==> src/rtl/gb_lcd_capture.sv <==
// gb_lcd_capture
//   Captures the PPU's 2-bit pixel stream into a 160x144 frame buffer,
//   packing four pixels per byte (leftmost pixel in bits [7:6]).
//
//   Optional feature macro: GB_LCD_DOUBLE_BUFFER_EN
//     defined   : two banks (bank 1 at FB_BASE+5760); writes target the bank
//                 that is not FRAME_BANK, which toggles per completed frame.
//     undefined : single bank at FB_BASE, FRAME_BANK tied to 0.
//
// Ports
//   clk, rst        : clock, synchronous active-high reset
//   LCD_EN          : LCDC bit 7 (display enable)
//   PPU_MODE        : 0 H_BLANK, 1 V_BLANK, 2 SCAN, 3 DRAW
//   PX_OUT/PX_valid : pixel colour index and its qualifier
//   FB_WR/FB_ADDR/FB_DATA : registered frame buffer write port (no backpressure)
//   FRAME_DONE      : one-cycle pulse per completed frame
//   FRAME_BANK      : bank holding the most recently completed frame
//   FRAME_ERR       : sticky malformed line/frame flag (cleared by rst only)
module gb_lcd_capture #(
  parameter logic [13:0] FB_BASE = '0
) (
  input  logic        clk,
  input  logic        rst,
  input  logic        LCD_EN,
  input  logic [1:0]  PPU_MODE,
  input  logic [1:0]  PX_OUT,
  input  logic        PX_valid,
  output logic        FB_WR,
  output logic [13:0] FB_ADDR,
  output logic [7:0]  FB_DATA,
  output logic        FRAME_DONE,
  output logic        FRAME_BANK,
  output logic        FRAME_ERR
);

  typedef enum logic [1:0] {
    H_BLANK = 2'd0,
    V_BLANK = 2'd1,
    SCAN    = 2'd2,
    DRAW    = 2'd3
  } ppu_mode_e;

  typedef enum logic {SYNC, CAPTURE} state_e;

  state_e      state;
  ppu_mode_e   mode_q;
  logic        lcd_q;
  logic [7:0]  x;
  logic [7:0]  y;
  logic [5:0]  pack;       // up to three earlier pixels of the current byte
  logic [12:0] addr;       // byte offset of the next write within the bank
  logic [12:0] line_base;  // y*40, kept as a running sum
  logic [13:0] bank_base;

`ifdef GB_LCD_DOUBLE_BUFFER_EN
  logic bank_q;
  assign FRAME_BANK = bank_q;
  assign bank_base  = bank_q ? FB_BASE : FB_BASE + 14'd5760;
`else
  assign FRAME_BANK = 1'b0;
  assign bank_base  = FB_BASE;
`endif

  logic       scan_start, line_end, vb_entry, lcd_fall;
  logic       px_take, px_drop, byte_done;
  logic [7:0] x_n;
  logic [5:0] pack_n;
  logic [7:0] pad_tmp, pad_data;

  always_comb begin
    scan_start = (mode_q == H_BLANK || mode_q == V_BLANK) && (PPU_MODE == SCAN);
    line_end   = (mode_q == DRAW) && (PPU_MODE == H_BLANK);
    vb_entry   = (mode_q != V_BLANK) && (PPU_MODE == V_BLANK);
    lcd_fall   = lcd_q && !LCD_EN;
    px_take    = PX_valid && (x < 8'd160) && (y < 8'd144);
    px_drop    = PX_valid && !((x < 8'd160) && (y < 8'd144));
    byte_done  = px_take && (x[1:0] == 2'd3);
    x_n        = x + {7'd0, px_take};
    pack_n     = px_take ? {pack[3:0], PX_OUT} : pack;
    // The x_n[1:0] valid pixels sit in the low bits of pack_n; left-align
    // them so the missing right-hand pixels read as colour 0.
    pad_tmp    = {2'b00, pack_n};
    pad_data   = pad_tmp << (4'd8 - {1'b0, x_n[1:0], 1'b0});
  end

  always_ff @(posedge clk) begin
    if (rst) begin
      state      <= SYNC;
      mode_q     <= H_BLANK;
      lcd_q      <= 1'b0;
      x          <= '0;
      y          <= '0;
      pack       <= '0;
      addr       <= '0;
      line_base  <= '0;
      FB_WR      <= 1'b0;
      FB_ADDR    <= '0;
      FB_DATA    <= '0;
      FRAME_DONE <= 1'b0;
      FRAME_ERR  <= 1'b0;
`ifdef GB_LCD_DOUBLE_BUFFER_EN
      bank_q     <= 1'b0;
`endif
    end else begin
      mode_q     <= ppu_mode_e'(PPU_MODE);
      lcd_q      <= LCD_EN;
      FB_WR      <= 1'b0;
      FRAME_DONE <= 1'b0;
      if (lcd_fall) begin
        state     <= SYNC;
        x         <= '0;
        y         <= '0;
        pack      <= '0;
        addr      <= '0;
        line_base <= '0;
      end else begin
        case (state)
          SYNC: begin
            if (LCD_EN && scan_start) begin
              state     <= CAPTURE;
              x         <= '0;
              y         <= '0;
              pack      <= '0;
              addr      <= '0;
              line_base <= '0;
            end
          end
          CAPTURE: begin
            if (vb_entry) begin
              if (y != 8'd144) FRAME_ERR <= 1'b1;
              FRAME_DONE <= 1'b1;
`ifdef GB_LCD_DOUBLE_BUFFER_EN
              bank_q     <= ~bank_q;
`endif
              state      <= SYNC;
              x          <= '0;
              y          <= '0;
              pack       <= '0;
              addr       <= '0;
              line_base  <= '0;
            end else begin
              if (px_drop) FRAME_ERR <= 1'b1;
              if (byte_done) begin
                FB_WR   <= 1'b1;
                FB_ADDR <= bank_base + {1'b0, addr};
                FB_DATA <= {pack, PX_OUT};
              end
              if (line_end) begin
                // A same-cycle last pixel is folded in via x_n/pack_n; when it
                // completes a byte x_n[1:0] is 0, so no pad write competes.
                if (x_n[1:0] != 2'd0) begin
                  FB_WR   <= 1'b1;
                  FB_ADDR <= bank_base + {1'b0, addr};
                  FB_DATA <= pad_data;
                end
                if (x_n != 8'd160) FRAME_ERR <= 1'b1;
                // A complete line already leaves addr at the next line base,
                // so jumping there unconditionally is equivalent.
                if (y < 8'd144) begin
                  addr      <= line_base + 13'd40;
                  line_base <= line_base + 13'd40;
                  y         <= y + 8'd1;
                end
                x    <= '0;
                pack <= '0;
              end else begin
                x    <= x_n;
                pack <= pack_n;
                if (byte_done) addr <= addr + 13'd1;
              end
            end
          end
          default: state <= SYNC;
        endcase
      end
    end
  end

endmodule

==> config.mk <==
export PLATFORM = asap7
export DESIGN_NAME = gb_lcd_capture
export DESIGN_NICKNAME = d
export VERILOG_FILES = /design/src/rtl/gb_lcd_capture.sv
export SDC_FILE = /design/constraint.sdc
export NUM_CORES = 1
export LEC_CHECK = 0
export BUFFER_PORTS_ARGS = -buffer_cell BUFx2_ASAP7_75t_R
export CAP_MARGIN = 10
export CORE_ASPECT_RATIO = 0.7
export CORE_MARGIN = 1.5
export CORE_UTILIZATION = 55
export CORNER = TC
export DETAILED_ROUTE_END_ITERATION = 10
export PLACE_DENSITY = 0.79
export SLEW_MARGIN = 10
export SYNTH_ARGS = -nofsm -noshare
export SYNTH_HDL_FRONTEND = slang
export SYNTH_SLANG_ARGS = --single-unit
==> constraint.sdc <==
# times in ps, capacitances in fF
create_clock -name clk -period 330 [get_ports clk]
set_input_delay 66 -clock clk [delete_from_list [all_inputs] [get_ports clk]]
set_output_delay 66 -clock clk [all_outputs]
set_load 2 [all_outputs]
==> asap7_excerpts/config.mk <==
# Excerpt of asap7/config.mk
# The design's config.mk overrides what is set with ?=.
export DONT_USE_CELLS          = *x1p*_ASAP7* *xp*_ASAP7*
export DONT_USE_CELLS          += SDF* ICG*
export PLACE_DENSITY ?= 0.60
export MIN_ROUTING_LAYER       ?= M2
export MIN_CLK_ROUTING_LAYER   ?= M4
export MAX_ROUTING_LAYER       ?= M7
==> asap7_excerpts/tech.lef <==
# Excerpt of asap7/lef/asap7_tech_1x_201209.lef
LAYER M2
  TYPE ROUTING ;
  DIRECTION HORIZONTAL ;
  WIDTH 0.018 ;
  PITCH 0.045 0.036 ;
END M2
LAYER M3
  TYPE ROUTING ;
  DIRECTION VERTICAL ;
  PITCH 0.036 ;
  WIDTH 0.018 ;
END M3
LAYER M4
  TYPE ROUTING ;
  DIRECTION HORIZONTAL ;
  PITCH 0.048 ;
  WIDTH 0.024 ;
END M4
LAYER M5
  TYPE ROUTING ;
  DIRECTION VERTICAL ;
  PITCH 0.048 ;
  WIDTH 0.024 ;
END M5
LAYER M6
  TYPE ROUTING ;
  DIRECTION HORIZONTAL ;
  PITCH 0.064 ;
  WIDTH 0.032 ;
END M6
LAYER M7
  TYPE ROUTING ;
  DIRECTION VERTICAL ;
  PITCH 0.064 ;
  WIDTH 0.032 ;
  TYPE ROUTING ;
  DIRECTION VERTICAL ;
END M7
# Excerpt of asap7/lef/asap7sc7p5t_28_R_1x_220121a.lef
SITE asap7sc7p5t
  CLASS CORE ;
  SIZE 0.054 BY 0.270 ;
END asap7sc7p5t
==> asap7_excerpts/setRC.tcl <==
# Excerpt of asap7/setRC.tcl
# Resistance in kohm and capacitance in fF, per um of wire. Final timing uses extracted values instead.
set_layer_rc -layer M2 -resistance 4.62311E-02 -capacitance 1.84542E-01
set_layer_rc -layer M3 -resistance 3.63251E-02 -capacitance 1.53955E-01
set_layer_rc -layer M4 -resistance 2.03083E-02 -capacitance 1.89434E-01
set_layer_rc -layer M5 -resistance 1.93005E-02 -capacitance 1.71593E-01
set_layer_rc -layer M6 -resistance 1.18619E-02 -capacitance 1.76146E-01
set_layer_rc -layer M7 -resistance 1.25311E-02 -capacitance 1.47030E-01
set_wire_rc -signal -resistance 3.23151E-02 -capacitance 1.73323E-01
set_wire_rc -clock -resistance 5.13971E-02 -capacitance 1.44549E-01
==> asap7_excerpts/cells.lib <==
/* An excerpt, not the whole library; the values are those that the flow read. Cells: for some kinds
   of gate, the type with the most total area after synthesis. It also covers part of the worst
   setup path after synthesis. Some of that path's arcs have their delay table, in full. Further
   tables are examples, with their first few index points only. Units and nominal conditions, the
   same in each file, are given once. Other cells, attributes and tables are omitted. */
/* asap7/lib/NLDM/asap7sc7p5t_AO_RVT_TT_nldm_211120.lib.gz */
library (asap7sc7p5t_AO_RVT_TT_nldm_211120) {
  delay_model : table_lookup;
  capacitive_load_unit (1,ff);
  leakage_power_unit : "1pW";
  time_unit : "1ps";
  voltage_unit : "1V";
  nom_temperature : 25;
  nom_voltage : 0.7;
  operating_conditions (PVT_0P7V_25C) {
    process : 1;
    temperature : 25;
    voltage : 0.7;
  }
  cell (AO21x1_ASAP7_75t_R) {
    area : 0.08748;
    leakage_power () {
      value : 121.333;
    }
    pin (Y) {
      direction : output;
      function : "(A1 * A2) + (B)";
      max_capacitance : 46.08;
    }
    pin (A1) {
      direction : input;
      capacitance : 0.556025;
      rise_capacitance : 0.556025;
      fall_capacitance : 0.547479;
    }
    pin (A2) {
      direction : input;
      capacitance : 0.57002;
      rise_capacitance : 0.57002;
      fall_capacitance : 0.56961;
    }
    pin (B) {
      direction : input;
      capacitance : 0.570737;
      rise_capacitance : 0.56451;
      fall_capacitance : 0.570737;
    }
  }
}
/* asap7/lib/NLDM/asap7sc7p5t_OA_RVT_TT_nldm_211120.lib.gz */
library (asap7sc7p5t_OA_RVT_TT_nldm_211120) {
  lu_table_template (delay_template_7x7_x1) {
    variable_1 : input_net_transition;
    variable_2 : total_output_net_capacitance;
  }
  power_lut_template (power_template_7x7_x1) {
    variable_1 : input_transition_time;
    variable_2 : total_output_net_capacitance;
  }
  cell (OA211x2_ASAP7_75t_R) {
    area : 0.11664;
    leakage_power () {
      value : 158.446;
    }
    pin (Y) {
      direction : output;
      function : "(A1 * B * C) + (A2 * B * C)";
      max_capacitance : 92.16;
      timing () {
        related_pin : "A2";
        timing_sense : positive_unate;
        timing_type : combinational;
        cell_rise (delay_template_7x7_x1) {
          index_1 ("5, 10, 20, 40, 80, 160, 320");
          index_2 ("1.44, 2.88, 5.76, 11.52, 23.04, 46.08, 92.16");
          values ( \
            "25.6202, 29.7488, 36.6536, 48.8495, 71.9812, 117.597, 208.579", \
            "26.9436, 31.0814, 37.9788, 50.1807, 73.312, 118.939, 209.918", \
            "29.9906, 34.1595, 41.0495, 53.2659, 76.3967, 122.02, 213", \
            "35.6082, 39.7212, 46.6285, 58.8418, 81.9002, 127.527, 218.516", \
            "43.3734, 47.622, 54.6366, 67.0652, 90.2958, 135.911, 226.918", \
            "53.8112, 58.2052, 65.3006, 77.6609, 101.165, 146.851, 237.911", \
            "66.3498, 71.3217, 78.7288, 91.3359, 114.407, 160.049, 251.19" \
          );
        }
      }
      internal_power () {
        related_pin : "C";
        when : "(!A1 * A2 * B)";
        rise_power (power_template_7x7_x1) {
          index_1 ("5, 10");
          index_2 ("1.44, 2.88");
          values ( \
            "0.182451, 0.188444", \
            "0.18054, 0.186668" \
          );
        }
      }
    }
    pin (A1) {
      direction : input;
      capacitance : 0.488092;
      rise_capacitance : 0.483123;
      fall_capacitance : 0.488092;
    }
    pin (A2) {
      direction : input;
      capacitance : 0.516908;
      rise_capacitance : 0.516651;
      fall_capacitance : 0.516908;
    }
    pin (B) {
      direction : input;
      capacitance : 0.393812;
      rise_capacitance : 0.393812;
      fall_capacitance : 0.387549;
    }
    pin (C) {
      direction : input;
      capacitance : 0.404454;
      rise_capacitance : 0.404454;
      fall_capacitance : 0.395856;
    }
  }
}
/* asap7/lib/NLDM/asap7sc7p5t_SEQ_RVT_TT_nldm_220123.lib */
library (asap7sc7p5t_SEQ_RVT_TT_nldm_220123) {
  power_lut_template (passive_power_template_7x1) {
    variable_1 : input_transition_time;
  }
  cell (DFFHQNx1_ASAP7_75t_R) {
    area : 0.2916;
    leakage_power () {
      value : 229.737;
    }
    pin (QN) {
      direction : output;
      function : "IQN";
      max_capacitance : 46.08;
    }
    pin (CLK) {
      direction : input;
      capacitance : 0.474736;
      rise_capacitance : 0.474467;
      fall_capacitance : 0.474736;
      internal_power () {
        when : "(!D * !QN)";
        fall_power (passive_power_template_7x1) {
          index_1 ("5, 10");
          values ( \
            "0.573837, 0.570405" \
          );
        }
      }
    }
    pin (D) {
      direction : input;
      capacitance : 0.558822;
      rise_capacitance : 0.558822;
      fall_capacitance : 0.555706;
    }
    ff (IQN,IQNN) {
      clocked_on : "CLK";
      next_state : "!D";
    }
  }
}
/* asap7/lib/NLDM/asap7sc7p5t_SIMPLE_RVT_TT_nldm_211120.lib.gz */
library (asap7sc7p5t_SIMPLE_RVT_TT_nldm_211120) {
  lu_table_template (delay_template_7x7_x1) {
    variable_1 : input_net_transition;
    variable_2 : total_output_net_capacitance;
  }
  cell (AND3x1_ASAP7_75t_R) {
    area : 0.08748;
    pin (Y) {
      direction : output;
      function : "(A * B * C)";
      max_capacitance : 46.08;
      timing () {
        related_pin : "B";
        timing_sense : positive_unate;
        timing_type : combinational;
        cell_rise (delay_template_7x7_x1) {
          index_1 ("5, 10, 20, 40, 80, 160, 320");
          index_2 ("0.72, 1.44, 2.88, 5.76, 11.52, 23.04, 46.08");
          values ( \
            "22.9573, 26.7061, 33.1734, 44.982, 67.8443, 113.285, 204.001", \
            "24.1001, 27.8392, 34.2918, 46.1185, 68.9829, 114.424, 205.138", \
            "26.3619, 30.0796, 36.5231, 48.3377, 71.2109, 116.645, 207.375", \
            "30.2558, 34.1009, 40.6426, 52.5282, 75.4107, 120.863, 211.598", \
            "36.0929, 39.9638, 46.6283, 58.6928, 81.8073, 127.282, 218.033", \
            "44.0733, 48.1499, 54.9234, 67.0659, 90.2441, 136.11, 226.82", \
            "55.2132, 59.7234, 66.812, 79.244, 102.313, 148.075, 239.221" \
          );
        }
      }
    }
    pin (A) {
      direction : input;
      capacitance : 0.589755;
      rise_capacitance : 0.589102;
      fall_capacitance : 0.589755;
    }
    pin (B) {
      direction : input;
      capacitance : 0.553015;
      rise_capacitance : 0.553015;
      fall_capacitance : 0.541101;
    }
    pin (C) {
      direction : input;
      capacitance : 0.55229;
      rise_capacitance : 0.55229;
      fall_capacitance : 0.539277;
    }
  }
  cell (NAND2x1_ASAP7_75t_R) {
    area : 0.08748;
    leakage_power () {
      value : 91.2355;
    }
    pin (Y) {
      direction : output;
      function : "(!A) + (!B)";
      max_capacitance : 46.08;
    }
    pin (A) {
      direction : input;
      capacitance : 0.990183;
      rise_capacitance : 0.990183;
      fall_capacitance : 0.953971;
    }
    pin (B) {
      direction : input;
      capacitance : 0.990331;
      rise_capacitance : 0.988843;
      fall_capacitance : 0.990331;
    }
  }
}
== Yosys cells after proc, flatten, opt, wreduce, memory -nomap -nowiden ==
Index checks and enable logic that the tools add are counted.

* Register bits after elaboration: 77
* Logic and storage cells: 101
* Input bits: 8

* Mux-type cells: 40
* Magnitude comparators: 2
* Bitwise gates (word level): 3
* Add/subtract/negate cells: 5
* Eq/ne operators: 14
* Reduce and logical (&&, ||, !) cells: 23
* Shifts and indexed selects: 1

{| class="wikitable"
|+ Operators with widths
! operator !! number
|-
| $mux W13 || 7
|-
| $mux W8 || 9
|-
| $pmux W13 S2 || 2
|-
| $mux W14 || 3
|-
| $pmux W8 S2 || 2
|-
| $mux W6 || 4
|-
| $lt A8 B8 Y1 const B || 2
|-
| $ne A8 B8 Y1 const B || 2
|-
| $add A13 B1 Y13 const B || 1
|-
| $add A13 B6 Y13 const B || 1
|-
| $pmux W6 S2 || 1
|-
| $reduce_and A3 Y1 || 4
|-
| $mux W1 || 11
|-
| $logic_and A1 B1 Y1 || 10
|-
| $add A8 B1 Y8 || 1
|-
| $add A8 B1 Y8 const B || 1
|-
| $shl A6 B4 Y8 || 1
|-
| $eq A2 B2 Y1 const B || 3
|-
| $ne A3 B1 Y1 const B || 2
|-
| $eq A2 B1 Y1 const B || 2
|-
| $logic_not A2 Y1 || 2
|-
| $ne A2 B1 Y1 const B || 2
|-
| $ne A4 B1 Y1 const B || 1
|-
| $ne A4 B2 Y1 const B || 1
|-
| 10 further kinds || 13
|}

== Depth between registers and ports, before layout ==
* Depth in word-level cells: 8
* Mapped depth: 9

== Worst setup path after synthesis ==
OpenSTA, ideal clock, no wires.

* Kind: flip-flop to flip-flop
* Start point: register y[5]
* End point: register FB_ADDR[10]
* Library setup time: 20.1 ps
* Stages on the path, launching flop included: 10
* Arrival: 303.1 ps
* Path slack: 6.8 ps
* Cells stage by stage: DFFHQNx1 BUFx2 AO31x2 AND3x1 BUFx2 OA21x2 OA21x2 BUFx3 BUFx2 OA211x2

* Longest elaborated chain between the ends: 6
* Elaborated cells on any way between the ends: 8
* Classes of those cells: add/sub (1); order compare (1); mux (3); reduce/logical (3)

{| class="wikitable"
|+ RTL lines
! element !! line !! text
|-
| start: declaration || 49 || <nowiki>logic [7:0] y;</nowiki>
|-
| start signal: assignment || 162 || <nowiki>y <= y + 8'd1;</nowiki>
|-
| $lt A8 B8 Y1 * || 75 || <nowiki>px_take = PX_valid && (x < 8'd160) && (y < 8'd144);</nowiki>
|-
| $logic_and A1 B1 Y1 * || 75 ||
|-
| $add A8 B1 Y8 / $logic_and A1 B1 Y1 (equally long branches) || 78, 77 ||
|-
| $reduce_bool A2 Y1 / $mux W14 (equally long branches) || 151, 143 ||
|-
| $mux W14 || 151 || <nowiki>if (x_n[1:0] != 2'd0) begin</nowiki>
|-
| $mux W14 * || 148 || <nowiki>if (line_end) begin</nowiki>
|-
| end signal: assignment || 145 || <nowiki>FB_ADDR <= bank_base + {1'b0, addr};</nowiki>
|-
| end signal: assignment || 153 || <nowiki>FB_ADDR <= bank_base + {1'b0, addr};</nowiki>
|-
| end: declaration || 29 || <nowiki>output logic [13:0] FB_ADDR,</nowiki>
|}

Mark *: on every way between the ends. The rest lies on a longest branch, timed or not.
A chain may end at the register's enable or synchronous reset.

== Final worst setup path ==
* Start point: register addr[3]
* End point: register addr[11]

* Longest elaborated chain between the ends: 5

{| class="wikitable"
|+ RTL lines
! element !! line !! text
|-
| start: declaration || 51 || <nowiki>logic [12:0] addr;</nowiki>
|-
| start signal: assignment || 160 || <nowiki>addr <= line_base + 13'd40;</nowiki>
|-
| start signal: assignment || 169 || <nowiki>if (byte_done) addr <= addr + 13'd1;</nowiki>
|-
| $add A13 B1 Y13 || 169 ||
|-
| $mux W13 || 169 ||
|-
| $mux W13 || 148 ||
|-
| $mux W13 || 129 || <nowiki>if (vb_entry) begin</nowiki>
|-
| $pmux W13 S2 || 117 || <nowiki>case (state)</nowiki>
|}

No other way between the ends. The select of a mux whose other input is x is not followed.

== Cells and area after synthesis, for the excerpt's cell types ==
{| class="wikitable"
|+ Cells by type
! library cell !! number !! total area (sq um)
|-
| DFFHQNx1 || 74 || 21.578
|-
| OA211x2 || 34 || 3.966
|-
| AO21x1 || 42 || 3.674
|-
| NAND2x1 || 37 || 3.237
|-
| AND3x1 || 18 || 1.575
|-
| types not in the excerpt (29) || 292 || 26.652
|-
| total || 497 || 60.682
|}

== Worst setup path after synthesis, arc by arc ==
OpenSTA, ideal clock, no wires.

* Kind: flip-flop to flip-flop
* Clock arrival at the launching flip-flop: 0.0 ps

{| class="wikitable"
|+ Arcs
! library cell !! timing arc !! edges !! slew at the input (ps) !! fanout !! load capacitance (fF) !! arc delay (ps)
|-
| DFFHQNx1 || CLK -> QN || rise -> rise || 0.0 || 1 || 0.53 || 43.9
|-
| BUFx2 || A -> Y || rise -> rise || 16.1 || 6 || 5.38 || 29.5
|-
| AO31x2 || A2 -> Y || rise -> rise || 27.3 || 6 || 4.49 || 33.3
|-
| AND3x1 || B -> Y || rise -> rise || 26.6 || 1 || 0.53 || 26.7
|-
| BUFx2 || A -> Y || rise -> rise || 11.5 || 9 || 5.35 || 28.0
|-
| OA21x2 || A2 -> Y || rise -> rise || 27.1 || 2 || 1.54 || 27.3
|-
| OA21x2 || A2 -> Y || rise -> rise || 13.5 || 2 || 1.03 || 22.0
|-
| BUFx3 || A -> Y || rise -> rise || 11.0 || 10 || 7.93 || 27.0
|-
| BUFx2 || A -> Y || rise -> rise || 27.2 || 10 || 6.34 || 34.7
|-
| OA211x2 || A2 -> Y || rise -> rise || 31.6 || 1 || 0.56 || 30.7
|}

* Arrival: 303.1 ps
* Data required time: 309.9 ps
* Path slack: 6.8 ps

==> results.py <==
metrics = {
    "outcome": {
        "status": "finished clean",
    },
    "timing": {
        "period_share": 0.962,
        "skew_ps": 3.76,
        "fmax_ghz": 3.15,
        "min_period_ps": 317,
        "slew_viol_final": 0,
        "fin_tns_setup_ps": 0,
        "whs_ps": 29.4,
        "tightest_slew_ps": 131,
        "setup_violations": 0,
        "grt_setup_unrepaired": "no",
        "hold_viol_final": 0,
        "slew-limit-headroom": 0.592,
    },
    "cells_and_area": {
        "synthToLayoutAreaGrowth_pct": 11.5,
        "fillCellCount": 579,
        "drive_above_1_share": 0.348,
        "final_common_cell": "DFFHQNx1",
        "mostFrequentLayoutCells": "DFFHQNx1, INVx1, AO21x1, NAND2x1",
        "fin_nets": 552,
        "diodes": 0,
    },
    "yosys": {
        "ys_ff_latch": 74,
        "ys_types": 34,
        "synth_cells": 497,
        "syn_area_sq_um": 60.7,
        "ys_seq_area_frac": 0.356,
        "synth_nets": 505,
        "yosys_warnings": 1,
        "syn_area_per_cell_sq_um": 0.122,
    },
    "worst_setup_path": {
        "arrival_ps": 376,
        "slowest_delay_ps": 58,
        "worstSetupPathType": "reg2reg",
        "cp_slowest_cell": "OR5x1",
        "crit_fanout": 5,
        "worstSetupEndpointType": "flip-flop",
        "path_cells": "OR4x1 > OR5x1 > OR5x1 > AND2x2 > AO32x1 > AO32x1",
        "start_kind": "flip-flop",
        "required_ps": 389,
        "cp_top_family": "simple AND/OR/NAND/NOR gates",
        "rrSetupSlack_ps": 13,
        "path_buf_inv": 0,
    },
    "clock_tree": {
        "cts_tree": "done",
        "cts_setup_buffers": 0,
        "ctsResizeCount": 0,
        "clk_pin_slew_ps": 23,
        "cts.path.max_buffers": 2,
        "cts-hold-fix-buffers": 0,
        "cts_root_buf": "BUFx4",
        "h-tree-depth": 3,
        "cts.sinks": 74,
        "cts_buffers": 9,
        "clock_latency_ps": 63,
    },
    "global_route": {
        "grt-ovfl-total": 0,
        "grt-busiest-layer": "M2",
        "grt_pass1_vias": 4232,
        "grtUsageTotal": 0.0805,
        "use_m4": 0.0252,
        "m3_usage": 0.163,
        "grt_max_degree": 23,
        "gr-usage-m2": 0.176,
        "grt_pass1_wl_um": 1930,
    },
    "routing": {
        "wire_per_inst_um": 1.97,
        "dr.first_iter.drc_count": 120,
        "drcViolationCount": 0,
        "vias": 4641,
        "routed_via_density": 7.57,
        "first_pass_iters": 4,
        "postRouteAntennaNets": 0,
        "postRouteWirelength_um": 1210,
    },
    "power": {
        "power_density_nw_per_um2": 7300,
        "power.leakage_uw": 0.0678,
        "irDropWorstVdd_uv": 2400,
    },
    "job": {
        "drv_cap": 0,
    },
    "floorplanning": {
        "num_rows": 32,
        "die-area_sq_um": 183,
        "coreArea_sq_um": 108,
        "die_x_um": 15.6,
        "start_util": 0.561,
        "pin_count": 34,
        "die_h_um": 11.8,
    },
    "placement": {
        "io_buffers": 32,
        "globalplace.congestion": 0.569,
        "dp_hpwl_um": 896,
    },
    "worst_hold_path": {
        "holdCritPathClass": "in2reg",
    },
}
-- power breakdown --
part	total, uW	switching, uW	internal, uW
registers	266	1.17	265
logic	42.2	25.9	16.3
clock network	186	89.1	96.5
total	494	116	378
-- synthesized netlist by cell type --
master | count | area [sq um]
DFFHQNx1 | 74 | 21.6
INVx1 | 66 | 2.89
AO21x1 | 42 | 3.67
NAND2x1 | 37 | 3.24
OA211x2 | 34 | 3.97
AND2x2 | 30 | 2.62
BUFx2 | 30 | 2.19
OR3x1 | 29 | 2.54
OA21x2 | 21 | 2.14
AND3x1 | 18 | 1.57
AOI21x1 | 17 | 1.98
NOR2x1 | 14 | 1.22
OR4x1 | 14 | 1.43
AO32x1 | 8 | 0.933
OAI21x1 | 8 | 0.933
OR2x2 | 7 | 0.612
XNOR2x2 | 6 | 0.962
AND4x1 | 5 | 0.510
OAI22x1 | 5 | 0.729
AOI221x1 | 4 | 0.816
OR5x1 | 4 | 0.467
AO22x1 | 3 | 0.394
NAND3x1 | 3 | 0.481
OA22x2 | 3 | 0.437
AND5x1 | 2 | 0.233
AO31x2 | 2 | 0.467
AOI211x1 | 2 | 0.350
BUFx3 | 2 | 0.175
XOR2x2 | 2 | 0.321
AO211x2 | 1 | 0.233
AO221x1 | 1 | 0.146
OA31x2 | 1 | 0.219
TIELOx1 | 1 | 0.0437
XNOR2x1 | 1 | 0.175
-- worst register-to-register path, stage by stage (launching register included) --
cell and delay (ps):
DFFHQNx1 58, OR4x1 55, OR5x1 58, OR5x1 58, AND2x2 25, AO32x1 28, AO32x1 31
-- layer usage --
metal | vias to the layer above | routed length, um
M1 | 1822 | -
M2 | 2508 | 458
M3 | 260 | 590
M4 | 51 | 119
M5 | 0 | 38
M6 | 0 | 0
M7 | - | 0
-- cell type report --
class                           count  area, sq um  share of cell area
Timing Repair Buffer               68         5.66              0.0836
Sequential cell                    74         21.6               0.319
Clock buffer                       16         1.82              0.0269
Tap cell                           64         1.87              0.0276
Inverter                           66         2.89              0.0427
Tie cell                            1       0.0437            0.000646
Multi-Input combinational cell    324         33.8               0.500
-- through the flow --
| step | std cells | area [sq um] | setup WS (ps) | power [uW] | util |
|---|---|---|---|---|---|
| floorplan | 497 | 60.7 | 6.81 | 310 | - |
| global placement | 597 | 65.8 | 5.20 | 319 | 0.608 |
| detailed placement | 597 | 65.8 | 1.21 | 319 | 0.608 |
| CTS | 613 | 67.7 | 14.9 | 496 | 0.625 |
| global route | 613 | 67.7 | 6.46 | 507 | 0.625 |
| finish | 613 | 67.7 | 12.6 | 494 | 0.625 |
-- state kept, by name, indices dropped and copies added (netlist names) --
| register | flops |
|---|---|
| FB_ADDR | 14 |
| FB_DATA | 8 |
| FB_WR | 1 |
| FRAME_DONE | 1 |
| FRAME_ERR | 1 |
| addr | 13 |
| lcd_q | 1 |
| line_base | 10 |
| mode_q | 2 |
| pack | 6 |
| state | 1 |
| x | 8 |
| y | 8 |
-- cell families after synthesis --
kind of cell	Yosys count	share of synthesized area
other cells	1	0.000721
simple gates	163	0.246
buf+inv	98	0.0865
xor+xnor	9	0.0240
compound gates	152	0.287
flops	74	0.356
-- path summary, 6_finish.rpt --
path / from / to / cells after the start
setup / recovery: addr[3] / addr[11] / 6
hold / removal: LCD_EN / lcd_q / 2
setup reg to reg: addr[3] / addr[11] / 6
hold reg to reg: FB_DATA[4] / FB_DATA[4] / 1
No activity file was read; power rests on OpenSTA's default activity.
